$ cat src/rtl/keypad_scanner.sv
// 4x4 keypad matrix scanner: column drive, 2-flop row sync, press/release debounce, one-clock key codes.
// Optional auto-repeat while held is compiled in with `define KEYPAD_REPEAT_EN.
`timescale 1ns/1ps
module keypad_scanner #(
  parameter int SCAN_DIV     = 1000,
  parameter int DEBOUNCE_CNT = 8,
  parameter int REPEAT_DELAY = 500,
  parameter int REPEAT_RATE  = 100
) (
  input  logic       clock,
  input  logic       reset_n,
  input  logic [3:0] rows,
  output logic [3:0] columns,
  output logic [4:0] value
);

  localparam int DW = (SCAN_DIV > 1) ? $clog2(SCAN_DIV) : 1;
  localparam int CW = $clog2(DEBOUNCE_CNT + 1);

  if (SCAN_DIV < 4 || DEBOUNCE_CNT < 1 || REPEAT_DELAY < 1 || REPEAT_RATE < 1) begin : g_bad_params
    $error("keypad_scanner: illegal parameter value");
  end

  typedef enum logic [1:0] {SCAN, PRESS_DB, HELD} state_t;

  logic [3:0]    rows_meta, rows_sync;
  logic [DW-1:0] div;
  logic          tick;
  state_t        state, state_nxt;
  logic [1:0]    col, col_nxt, row, row_nxt;
  logic [CW-1:0] cnt, cnt_nxt;
  logic [4:0]    value_nxt;
  logic          press, row_low;
  logic [1:0]    press_row;

`ifdef KEYPAD_REPEAT_EN
  localparam int RMAX = (REPEAT_DELAY > REPEAT_RATE) ? REPEAT_DELAY : REPEAT_RATE;
  localparam int HW   = $clog2(RMAX + 1);
  logic [HW-1:0] hold_cnt, hold_cnt_nxt;
  logic          rep_phase, rep_phase_nxt;
`endif

  assign tick    = (div == DW'(SCAN_DIV - 1));
  assign press   = ~&rows_sync;
  assign row_low = ~rows_sync[row];
  assign columns = ~(4'b0001 << col);

  // Lowest row index wins when several rows are low
  always_comb begin
    press_row = 2'd3;
    if (!rows_sync[0])      press_row = 2'd0;
    else if (!rows_sync[1]) press_row = 2'd1;
    else if (!rows_sync[2]) press_row = 2'd2;
  end

  always_ff @(posedge clock or negedge reset_n) begin
    if (!reset_n) begin
      rows_meta <= 4'hF;
      rows_sync <= 4'hF;
      div       <= '0;
      state     <= SCAN;
      col       <= 2'd0;
      row       <= 2'd0;
      cnt       <= '0;
      value     <= 5'd0;
`ifdef KEYPAD_REPEAT_EN
      hold_cnt  <= '0;
      rep_phase <= 1'b0;
`endif
    end else begin
      rows_meta <= rows;
      rows_sync <= rows_meta;
      div       <= tick ? '0 : div + DW'(1);
      state     <= state_nxt;
      col       <= col_nxt;
      row       <= row_nxt;
      cnt       <= cnt_nxt;
      value     <= value_nxt;
`ifdef KEYPAD_REPEAT_EN
      hold_cnt  <= hold_cnt_nxt;
      rep_phase <= rep_phase_nxt;
`endif
    end
  end

  // cnt is the press count in PRESS_DB and the release count in HELD
  always_comb begin
    state_nxt = state;
    col_nxt   = col;
    row_nxt   = row;
    cnt_nxt   = cnt;
    value_nxt = 5'd0;
`ifdef KEYPAD_REPEAT_EN
    hold_cnt_nxt  = hold_cnt;
    rep_phase_nxt = rep_phase;
`endif
    if (tick) begin
      case (state)
        SCAN: begin
          if (press) begin
            row_nxt = press_row;
            if (DEBOUNCE_CNT <= 1) begin
              value_nxt = {1'b1, col, press_row};
              cnt_nxt   = '0;
              state_nxt = HELD;
`ifdef KEYPAD_REPEAT_EN
              hold_cnt_nxt  = '0;
              rep_phase_nxt = 1'b0;
`endif
            end else begin
              cnt_nxt   = CW'(1);
              state_nxt = PRESS_DB;
            end
          end else begin
            col_nxt = col + 2'd1;
          end
        end
        PRESS_DB: begin
          if (row_low) begin
            cnt_nxt = cnt + CW'(1);
            if (cnt_nxt == CW'(DEBOUNCE_CNT)) begin
              value_nxt = {1'b1, col, row};
              cnt_nxt   = '0;
              state_nxt = HELD;
`ifdef KEYPAD_REPEAT_EN
              hold_cnt_nxt  = '0;
              rep_phase_nxt = 1'b0;
`endif
            end
          end else begin
            state_nxt = SCAN;
            col_nxt   = col + 2'd1;
          end
        end
        HELD: begin
          if (row_low) begin
            cnt_nxt = '0;
`ifdef KEYPAD_REPEAT_EN
            hold_cnt_nxt = hold_cnt + HW'(1);
            if (hold_cnt_nxt == (rep_phase ? HW'(REPEAT_RATE) : HW'(REPEAT_DELAY))) begin
              value_nxt     = {1'b1, col, row};
              hold_cnt_nxt  = '0;
              rep_phase_nxt = 1'b1;
            end
`endif
          end else begin
            cnt_nxt = cnt + CW'(1);
`ifdef KEYPAD_REPEAT_EN
            hold_cnt_nxt = '0;
`endif
            if (cnt_nxt == CW'(DEBOUNCE_CNT)) begin
              cnt_nxt   = '0;
              state_nxt = SCAN;
              col_nxt   = col + 2'd1;
            end
          end
        end
        default: state_nxt = SCAN;
      endcase
    end
  end

endmodule

$ cat config.mk
export PLATFORM = ihp-sg13g2
export DESIGN_NAME = keypad_scanner
export DESIGN_NICKNAME = d
export VERILOG_FILES = /design/src/rtl/keypad_scanner.sv
export SDC_FILE = /design/constraint.sdc
export NUM_CORES = 1
export LEC_CHECK = 0
export BUFFER_PORTS_ARGS = -buffer_cell sg13g2_buf_2
export CAP_MARGIN = 15
export CORE_UTILIZATION = 50
export DETAILED_ROUTE_END_ITERATION = 10
export PLACE_DENSITY = 0.84
export SLEW_MARGIN = 20
export SYNTH_ARGS = -nofsm -noshare
export SYNTH_HDL_FRONTEND = slang
export SYNTH_SLANG_ARGS = --single-unit
$ cat constraint.sdc
create_clock -name clock -period 1.2 [get_ports clock]
set_input_delay 0 -clock clock [delete_from_list [all_inputs] [get_ports clock]]
set_output_delay 0 -clock clock [all_outputs]
set_load 0.03 [all_outputs]
# == After elaboration in Yosys (flattened, before gate mapping) ==
# Cells that the tools add are included.
# op_classes
add_sub_neg,3
n_lt_le_gt_ge,1
n_eq_ne,11
n_shift,1
muxes,26
n_bitwise,2
reduce_logical,7
# ops
op,n
$mux W2,11
$mux W5,4
$mux W4,4
$ne A2 B2 Y1 const B,6
$pmux W2 S3,2
$pmux W4 S3,1
$add A10 B1 Y10 const B,1
$eq A10 B10 Y1 const B,1
$mux W10,1
$reduce_and A4 Y1,2
$reduce_and A6 Y1,1
$reduce_and A5 Y1,1
$add A4 B1 Y4 const B,1
$eq A4 B4 Y1 const B,1
$not A4 Y4,1
$shl A1 B2 Y4 const A,1
$lt A2 B3 Y1 const B,1
$ne A3 B3 Y1 const B,1
$reduce_and A3 Y1,1
$reduce_bool A3 Y1,1
$add A2 B1 Y2 const B,1
$bmux W1 S2,1
$eq A2 B1 Y1 const B,1
$eq A2 B2 Y1 const B,1
3 further kinds,4
# totals
regBits,33
wordCells,59

# == Longest topological paths before layout ==
# Gate-level depths: netlist of run 1.
# logic_depth
word_depth,6
ltp_mapped,6
mapped_depth_nobuf,5

# == Worst setup path before layout of run 1 ==
# Ideal clock, no wire load.
# synth_timing
path_kind,flip-flop to flip-flop
from,reg div[0]
to,reg cnt[1]
arrival_time_ns,0.995
required_time_ns,1.079
slack_ns,0.084
path_stages_with_launch,6
path_buffers,0
synth_period_minus_slack_ns,1.116
path_cell_list,dfrbpq_1 -> nand3_1 -> nor4_2 -> nand3_1 -> a22oi_1 -> nand2b_1
# synth_between
elab_chain_cells,2
# synth_lines
item,line,text
from (decl),27,logic [DW-1:0] div;
from (signal assigned),73,div <= tick ? '0 : div + DW'(1);
$eq A10 B10 Y1,43,assign tick = (div == DW'(SCAN_DIV - 1));
$reduce_and A4 Y1 (no line),n/a,
to (signal assigned),77,cnt <= cnt_nxt;
to (decl),31,"logic [CW-1:0] cnt, cnt_nxt;"
# No other way between the ends.
# A chain may end at the register's enable or synchronous reset.

# == Worst setup path in the final report of run 1 ==
# layout_timing
from,reg div[2]
to,reg cnt[2]
# Same word-level chain as after synthesis.

==> flow_summary.yaml, run 1 <==
run_status:
  status: "finished, final reports clean"
synth:
  synth_area_um2: 2630
  yosysSeqAreaShare_pct: 61.4
  ys_ff_latch: 33
  syn_avg_cell_area_um2: 19.6
  syn-num-nets: 140
  postSynthCellCount: 134
  ys_types: 28
  ys_warn_count: 1
cells_and_area:
  fin_util_pct: 65.0
  drive_gt1_share_pct: 20.2
  layout.nets: 189
  area_growth_pct: 20.9
  fillers: 236
  finalInstanceArea_um2: 3180
  diodes: 0
timing:
  maxSlewViolCount: 0
  period_needed_ns: 1.20
  fin_ws_ns: 0.00165
  finalHoldViolCount: 0
  finalSetupViolations: 0
  slew_headroom_pct: 89.6
  period_share_pct: 99.9
  setup_tns_ns: 0
  tightestPinTransition_ns: 0.261
  fmaxAchievable_mhz: 834
  rsz0062_at_grt: "true"
  drv_fanout: 0
  skew_ns: 0.00413
critical_path:
  cp.required_ns: 1.30
  r2r_start: "div[2]$_DFF_PN0_"
  critPathArrivalTime_ns: 1.30
  crit_path_max_fanout: 5
  path_cells: "nand3_1 -> nor4_2 -> nand3_1 -> a22oi_1 -> nand2b_1"
  critPathBufInv: 0
  worstSetupEndpoint: "cnt[2]$_DFFE_PN0P_"
  critPathTopFamily: "simple AND/OR/NAND/NOR gates"
  crit_slowest_cell: "nor4_2"
  reg2reg_to: "cnt[2]$_DFFE_PN0P_"
  end_kind: "flop"
  start_kind: "flop"
  crit_top_cell: "nand3_1"
  crit_start: "div[2]$_DFF_PN0_"
  crit_cells: 5
  criticalPathCategory: "reg -> reg"
  reg2reg_setup_slack_ns: 0.002
  r2r_cells: 5
  critical-path-max-stage-delay_ns: 0.30
drt:
  wire_per_inst_um: 22.4
  drc: 0
  totalWireLength_um: 4220
  drtPass1Iterations: 4
  vias_per_cell: 6.17
  drtAntennaViolNets: 0
  metal2Wirelength_um: 2440
  wl_metal4_um: 219
  dr_total_vias: 1160
  first_iter_violations: 111
  wl_metal3_um: 1560
power:
  peakVddDrop_uv: 5020
  power_mw: 2.07
  p_clk_share_pct: 26.6
  combPwrFrac_pct: 2.0
  p_seq_share_pct: 71.4
  p_sw_share_pct: 13.8
  p_leak_nw: 126
  p_per_area_nw_per_um2: 652
  p_int_mw: 1.79
  p_sw_mw: 0.287
global_route:
  grt_max_degree: 9
  grt_antenna_before_repair: 0
  overflow: 0
  grt_first_pass_wirelength_um: 6520
  grtUsageTotal_pct: 5.34
  grt_pass1_vias: 1088
floorplan:
  nWellTaps: 0
  row_count: 18
  boundaryPins: 15
  start_util_pct: 53.7
  design.core.area_um2: 4900
  dieWidth_um: 108
  die_h_um: 108
  die_area_um2: 11600
job:
  drv_cap: 0
clock_tree:
  clk_path_buf_depth: 2
  root_buffer: "buf_4"
  cts.sinks: 33
  numCtsBuffers: 9
  clk_pin_slew_worst_paths_ns: 0.04
  cts_tree: "done"
  htree_levels: 3
  clk_latency_ns: 0.22
place:
  place_area_um2: 2850
  place.gp.congestion: 0.472
  preCtsSetupSlack_ns: 0.00854
  hpwl_um: 3000
  io_buffers: 14
min_path:
  hold_path.class: "in -> async"
==> through the flow <==
stage | cells | hold WS, ns
floorplan | 134 | 0.0508
global placement | 160 | 0.111
detailed placement | 160 | 0.109
CTS | 180 | 0.0142
global route | 188 | 0.00995
finish | 188 | 0.0119
==> worst reg2reg max path, delay by kind of cell, from the launching register on <==
| family | cells | stage delay (ns) |
|---|---|---|
| AO/OA/AOI/OAI | 1 | 0.12 |
| AND/OR/NAND/NOR | 4 | 0.76 |
| flip-flops | 1 | 0.20 |
==> power groups by stage <==
stage	logic [mW]	registers, mW	clock network, mW
6_report	0.0418	1.48	0.552
5_1_grt	0.0463	1.48	0.619
4_1_cts	0.0416	1.48	0.566
3_5_place_dp	0.0334	1.50	0
3_3_place_gp	0.0319	1.49	0
2_1_floorplan	0.00814	1.50	0
==> area by class of cell <==
| cell class | count | area (um^2) | share of cell area, % |
|---|---|---|---|
| Timing Repair Buffer | 39 | 356 | 11.2 |
| Clock inverter | 7 | 38.1 | 1.20 |
| Sequential cell | 33 | 1620 | 51.0 |
| Inverter | 7 | 38.1 | 1.20 |
| Multi-Input combinational cell | 93 | 998 | 31.4 |
| Clock buffer | 9 | 131 | 4.10 |
==> kinds of logic (layout without fill, tap and decap cells) <==
family                    after synthesis  after routing  share of synthesized area [%]
buffers and inverters                   8             62                           1.72
and+or+nand+nor                        66             66                           23.6
muxes                                   1              1                           1.45
AOI/OAI and AO/OA                      16             16                           6.34
xor gates and xnor gates               10             10                           5.51
DFF                                    33             33                           61.4
==> worst min path at each step <==
stage	from	endpoint	slack, ns	cells after the start
final	reset_n	div[1]$_DFF_PN0_	0.01	1
after global routing	reset_n	value[0]$_DFF_PN0_	0.01	1
after CTS	reset_n	value[0]$_DFF_PN0_	0.01	1
after detailed placement	rows[2]	rows_meta[2]$_DFF_PN1_	0.11	2
after global placement	rows[0]	rows_meta[0]$_DFF_PN1_	0.11	2
after floorplan	rows[0]	rows_meta[0]$_DFF_PN1_	0.05	1
==> layer usage <==
layer   vias up  share of wire [%]  global-route usage [%]
Metal5        -                  0                       0
Metal4        0                5.2                       0
Metal3       54                 37                    7.40
Metal2      515                 58                    14.9
Metal1      591                  -                       -
==> placed cells by master (no fill, tap or decap) <==
cell,n
a21o_1,3
nor4_2,2
and2_1,6
xor2_1,4
nand2b_1,7
nand3_1,10
inv_1,14
nor2_1,6
nand4_1,2
or4_2,1
buf_1,18
and4_2,1
dfrbpq_2,3
nand2_2,1
o21ai_1,4
buf_4,10
and3_2,1
a221oi_1,1
dfrbpq_1,30
nor3_2,3
xnor2_1,6
nor2b_1,7
mux4_1,1
nand2_1,9
buf_2,16
nor4_1,1
a21oi_1,5
nor3_1,3
or3_1,1
dlygate4sd3_1,4
a22oi_1,3
or2_1,5
==> Yosys cell counts <==
| cell type | instances | share of area [%] |
|---|---|---|
| a21o_1 | 3 | 1.4 |
| a21oi_1 | 5 | 1.7 |
| a221oi_1 | 1 | 0.55 |
| a22oi_1 | 3 | 1.2 |
| and2_1 | 6 | 2.1 |
| and3_1 | 1 | 0.48 |
| and4_1 | 1 | 0.55 |
| buf_1 | 1 | 0.28 |
| dfrbpq_1 | 33 | 61 |
| inv_1 | 7 | 1.4 |
| mux4_1 | 1 | 1.4 |
| nand2_1 | 9 | 2.5 |
| nand2_2 | 1 | 0.41 |
| nand2b_1 | 7 | 2.4 |
| nand3_1 | 10 | 3.4 |
| nand4_1 | 2 | 0.83 |
| nor2_1 | 6 | 1.7 |
| nor2b_1 | 7 | 2.4 |
| nor3_1 | 5 | 1.7 |
| nor3_2 | 1 | 0.62 |
| nor4_1 | 2 | 0.83 |
| nor4_2 | 1 | 0.83 |
| o21ai_1 | 4 | 1.4 |
| or2_1 | 5 | 1.7 |
| or3_1 | 1 | 0.48 |
| or4_2 | 1 | 0.62 |
| xnor2_1 | 6 | 3.3 |
| xor2_1 | 4 | 2.2 |
==> registers in the layout, indices dropped and copies added (netlist names) <==
| name | cells |
|---|---|
| rows_meta | 4 |
| cnt | 4 |
| value | 5 |
| col | 2 |
| rows_sync | 4 |
| div | 10 |
| state | 2 |
| row | 2 |
==> what timing repair did <==
action                                  CTS  global route
hold endpoints to repair                  4             0
pin swaps                                 1            10
gates resized for setup                   0            10
setup buffers                             0             8
hold buffers                              4             0
endpoints found under the setup margin    1            15
Power figures use the tool's default switching activity.
==> run 2, diff against run 1 <==
--- a/config.mk
+++ b/config.mk
@@ -7,9 +7,10 @@
 export LEC_CHECK = 0
 export BUFFER_PORTS_ARGS = -buffer_cell sg13g2_buf_2
 export CAP_MARGIN = 15
-export CORE_UTILIZATION = 50
+export CORE_ASPECT_RATIO = 1.1
+export CORE_UTILIZATION = 51
 export DETAILED_ROUTE_END_ITERATION = 10
-export PLACE_DENSITY = 0.84
+export PLACE_DENSITY = 0.85
 export SLEW_MARGIN = 20
 export SYNTH_ARGS = -nofsm -noshare
 export SYNTH_HDL_FRONTEND = slang
==> run 2 against run 1 <==
Combinational power up 12%. Largest cell class unchanged. Hold slack better by 0.18 ns. Global-route usage up 0.43 points. Setup slack better by 0.034 ns. Final cell count up 3.2%. Critical path depth up 1.
==> flow_summary.yaml, run 2 (synthesis results as in run 1) <==
drt:
  drtAntennaViolNets: 0
  first_iter_violations: 83
  metal2Wirelength_um: 2700
  totalWireLength_um: 4460
  dr_total_vias: 1123
  drtPass1Iterations: 4
  wl_metal3_um: 1520
  vias_per_cell: 5.79
  wire_per_inst_um: 23.0
  drc: 0
  wl_metal4_um: 230
critical_path:
  crit_path_max_fanout: 3
  criticalPathCategory: "reg -> reg"
  end_kind: "flop"
  start_kind: "flop"
  cp.required_ns: 1.30
  critPathArrivalTime_ns: 1.26
timing:
  finalHoldViolCount: 0
  maxSlewViolCount: 0
  finalSetupViolations: 0
  period_needed_ns: 1.16
  skew_ns: 0.00300
  tightestPinTransition_ns: 0.235
  fmaxAchievable_mhz: 859
  rsz0062_at_grt: "true"
  period_share_pct: 97.0
  drv_fanout: 0
  slew_headroom_pct: 90.6
  fin_ws_ns: 0.0356
global_route:
  grt_first_pass_wirelength_um: 7080
  overflow: 0
  grt_max_degree: 9
  grt_busiest_layer: "Metal2"
  grt_pass1_vias: 1094
  grt_antenna_before_repair: 0
  grtUsagemetal2_pct: 17.1
  grt_use_metal4_pct: 0
  grtUsageTotal_pct: 5.77
  grt_util_metal3_pct: 7.27
floorplan:
  die_h_um: 110
  dieWidth_um: 104
  row_count: 19
  die_area_um2: 11400
  start_util_pct: 53.8
  boundaryPins: 15
  nWellTaps: 0
  design.core.area_um2: 4900
power:
  p_per_area_nw_per_um2: 638
  power_mw: 2.08
  peakVddDrop_uv: 3030
  p_leak_nw: 119
job:
  drv_cap: 0
place:
  preCtsSetupSlack_ns: -0.0967
  io_buffers: 14
  hpwl_um: 3130
  dpl.cell_count: 161
  place.gp.congestion: 0.473
cells_and_area:
  fillers: 242
  final_cell_mix: "dfrbpq_1 (29), buf_1 (20), buf_2 (17)"
  drive_gt1_share_pct: 22.2
  multi_input_area_um2: 1010
  diodes: 0
  regArea_um2: 1620
  top_register: "div"
  layout.nets: 195
  final-instance-count-excl-fill: 194
  largest_registers: "div (10), value (5)"
  layout_commonest_cell: "dfrbpq_1"
  area_growth_pct: 23.8
  largest_reg_flops: 10
clock_tree:
  cts_tree: "done"
  cts.sinks: 33
  clk_latency_ns: 0.22
  numCtsBuffers: 9
  clk_pin_slew_worst_paths_ns: 0.04
  clk_path_buf_depth: 2
  root_buffer: "buf_4"
  htree_levels: 3
run_status:
  status: "finished, final reports clean"
min_path:
  hold_path.class: "reg -> reg"
[run 2: cell count changes in the layout (fill, tap and decap cells not counted)]
cell / change
dlygate4sd3_1: +1
buf_2: +1
nor3_1: -1
nor3_2: +1
dfrbpq_1: -1
buf_4: +2
buf_1: +2
dfrbpq_2: +1
[run 2: final cells by class]
cell class / count / share of cell area [%]
clock inverters: 7 / 1.17
inverters: 7 / 1.17
clock buffers: 9 / 4.01
multi-input cells: 93 / 30.8
flip-flops and latches: 33 / 49.8
repair buffers: 45 / 13.0
[run 2: path summary, 6_finish.rpt]
check	endpoint	slack, ns	from	cells past startpoint
setup / recovery	col[1]$_DFFE_PN0P_	0.04	row[0]$_DFFE_PN0P_	6
hold / removal	rows_sync[1]$_DFF_PN1_	0.20	rows_meta[1]$_DFF_PN1_	0
setup reg to reg	col[1]$_DFFE_PN0P_	0.04	row[0]$_DFFE_PN0P_	6
hold reg to reg	rows_sync[1]$_DFF_PN1_	0.20	rows_meta[1]$_DFF_PN1_	0
max in group asynchronous	div[6]$_DFF_PN0_	0.52	reset_n	3
min in group asynchronous	div[1]$_DFF_PN0_	0.37	reset_n	2
[run 2: per-stage QoR]
stage	utilization, %	hold WS (ns)	cell area, um^2	TNS (ns)
global placement	58.3	0.107	2850	-0.00203
floorplan	-	0.0508	2630	0
finish	66.6	0.196	3260	0
detailed placement	58.3	0.109	2850	-0.152
global route	66.6	0.202	3260	-0.132
CTS	63.7	0.00400	3120	0
[run 2: critical path, cell delays in order (launching register included)]
cell and delay (ns):
dfrbpq_2 0.21, mux4_1 0.27, buf_4 0.10, or3_1 0.14, a22oi_1 0.10, nand3_1 0.11
xnor2_1 0.11
[run 2: metal layers]
metal / vias to the layer above / part of all wire (%)
Metal2: 494 / 61
Metal4: 0 / 5.2
Metal3: 28 / 34
Metal1: 601 / -
Metal5: - / 0
[run 2: what timing repair did]
item / 4_1_cts / 5_1_grt
pin swaps: 3 / 12
hold endpoints to repair: 4 / 1
resized for setup: 1 / 11
setup buffers: 3 / 9
setup endpoints to repair: 3 / 12
hold buffers: 4 / 1
[run 2: where the power goes]
group | internal [mW] | switching [mW]
clock network | 0.292 | 0.261
registers | 1.48 | 0.00412
logic | 0.0231 | 0.0239
total | 1.79 | 0.289
==> run 3, diff against run 2 <==
--- a/config.mk
+++ b/config.mk
@@ -11,6 +11,7 @@
 export CORE_UTILIZATION = 51
 export DETAILED_ROUTE_END_ITERATION = 10
 export PLACE_DENSITY = 0.85
+export REMOVE_ABC_BUFFERS = 1
 export SLEW_MARGIN = 20
 export SYNTH_ARGS = -nofsm -noshare
 export SYNTH_HDL_FRONTEND = slang
==> run 3 against run 2 <==
Global-route usage is 0.50 points lower. First-iteration DRC count up 16%. Largest power group unchanged. Highest routed layer unchanged. Register-to-register slack about the same. Critical path depth unchanged. Clock power decreased by 0.9%. Clock skew up 0.00086 ns.
==> flow_summary.yaml, run 3 (synthesis results as in run 1) <==
run_status:
  status: "finished, final reports clean"
timing:
  rsz0062_at_grt: "true"
  fmaxAchievable_mhz: 848
  maxSlewViolCount: 0
  slew_headroom_pct: 89.0
  period_share_pct: 98.3
  finalHoldViolCount: 0
  finalSetupViolations: 0
  drv_fanout: 0
  skew_ns: 0.00386
  period_needed_ns: 1.18
  fin_hold_ws_ns: 0.0204
  tightestPinTransition_ns: 0.275
place:
  io_buffers: 14
  place.gp.congestion: 0.475
  hpwl_um: 2830
global_route:
  grt_pass1_vias: 1056
  grt_max_degree: 9
  grtUsageTotal_pct: 5.27
  overflow: 0
  grt_antenna_before_repair: 0
  grt_first_pass_wirelength_um: 6480
critical_path:
  end_kind: "flop"
  reg2reg_to: "cnt[0]$_DFFE_PN0P_"
  critPathTopFamily: "simple AND/OR/NAND/NOR gates"
  critPathArrivalTime_ns: 1.26
  criticalPathCategory: "reg -> reg"
  crit_start: "div[3]$_DFF_PN0_"
  crit_path_max_fanout: 5
  path_cells: "or2_1 -> nor4_2 -> buf_1 -> nand3_1 -> o21ai_1 -> a221oi_1"
  critical-path-max-stage-delay_ns: 0.28
  r2r_cells: 6
  crit_slowest_cell: "nor4_2"
  reg2reg_setup_slack_ns: 0.02
  cp.required_ns: 1.28
  start_kind: "flop"
  critPathBufInv: 1
  r2r_start: "div[3]$_DFF_PN0_"
power:
  p_per_area_nw_per_um2: 656
  p_int_mw: 1.79
  p_sw_mw: 0.282
  p_sw_share_pct: 13.6
  power_mw: 2.07
  p_clk_share_pct: 26.4
  p_seq_share_pct: 71.5
  peakVddDrop_uv: 5550
  combPwrFrac_pct: 2.0
  p_leak_nw: 127
cells_and_area:
  layout_commonest_cell: "dfrbpq_1"
  drive_gt1_share_pct: 19.8
  area_growth_pct: 20.0
  largest_reg_flops: 10
  layout.nets: 188
  diodes: 0
  final_cell_mix: "dfrbpq_1 (31), buf_2 (18), buf_1 (16)"
  largest_registers: "div (10), value (5)"
  top_register: "div"
floorplan:
  row_count: 19
  die_area_um2: 11400
  nWellTaps: 0
  design.core.area_um2: 4900
  boundaryPins: 15
  dieWidth_um: 104
  die_h_um: 110
  start_util_pct: 53.8
drt:
  totalWireLength_um: 4130
  drc: 0
  drtAntennaViolNets: 0
  drtPass1Iterations: 4
  vias_per_cell: 6.12
  wire_per_inst_um: 22.1
  dr_total_vias: 1144
  first_iter_violations: 96
job:
  drv_cap: 0
clock_tree:
  clk_latency_ns: 0.22
  clk_pin_slew_worst_paths_ns: 0.04
  cts_tree: "done"
  clk_path_buf_depth: 2
  numCtsBuffers: 9
  cts.sinks: 33
  htree_levels: 3
  root_buffer: "buf_4"
min_path:
  hold_path.class: "in -> async"
## run 3: cell count changes in the layout (fill, tap and decap cells not counted)
cell | previous run | this run
buf_4 | 12 | 9
nor4_2 | 2 | 1
dfrbpq_1 | 29 | 31
nor4_1 | 1 | 2
nor3_2 | 4 | 3
nor3_1 | 2 | 3
dfrbpq_2 | 4 | 2
dlygate4sd3_1 | 5 | 4
buf_1 | 20 | 16
buf_2 | 17 | 18
## run 3: metrics by stage
| stage | setup WS (ns) | std cells | utilization (%) | setup TNS [ns] | cell area (um^2) |
|---|---|---|---|---|---|
| after global routing | -0.0864 | 187 | 64.5 | -0.467 | 3160 |
| after floorplan | 0.0836 | 133 | - | 0 | 2630 |
| after detailed placement | 0.0298 | 160 | 58.2 | 0 | 2850 |
| final | 0.0206 | 187 | 64.5 | 0 | 3160 |
| after global placement | 0.0735 | 160 | 58.2 | 0 | 2850 |
| after CTS | 0.0107 | 180 | 62.9 | 0 | 3080 |
## run 3: worst max path at each step
stage,depth (start not counted),endpoint
after global routing,6,cnt[2]$_DFFE_PN0P_
after CTS,5,cnt[2]$_DFFE_PN0P_
after detailed placement,5,cnt[2]$_DFFE_PN0P_
after floorplan,5,cnt[1]$_DFFE_PN0P_
after global placement,5,col[1]$_DFFE_PN0P_
final,6,cnt[0]$_DFFE_PN0P_
## run 3: area by class of cell
class | instances | area, um^2
Fill cell | 234 | 1740
Sequential cell | 33 | 1620
Multi-Input combinational cell | 93 | 987
Timing Repair Buffer | 38 | 345
Clock buffer | 9 | 131
Clock inverter | 7 | 38.1
Inverter | 7 | 38.1
## run 3: repair_timing
| item | CTS | global route |
|---|---|---|
| setup buffers | 0 | 7 |
| endpoints found under the setup margin | 0 | 12 |
| endpoints found under the hold margin | 4 | 0 |
| hold buffers | 4 | 0 |
| resized for setup | 0 | 9 |
## run 3: power groups by stage
stage / registers (mW) / clock network (mW) / logic, mW
global placement: 1.49 / 0 / 0.0297
global route: 1.48 / 0.622 / 0.0469
detailed placement: 1.50 / 0 / 0.0313
finish: 1.48 / 0.548 / 0.0423
floorplan: 1.50 / 0 / 0.00814
CTS: 1.48 / 0.560 / 0.0392
## run 3: layer usage
layer   routed length (um)  global-route usage [%]
Metal3                1600                    7.21
Metal4                 333                   0.383
Metal2                2200                    14.5
Metal5                   0                       0
## run 3: worst register-to-register path, stage delays in order (launching register included)
cell and delay, ns:
dfrbpq_1 0.21, or2_1 0.15, nor4_2 0.28, buf_1 0.14
nand3_1 0.09, o21ai_1 0.07, a221oi_1 0.10
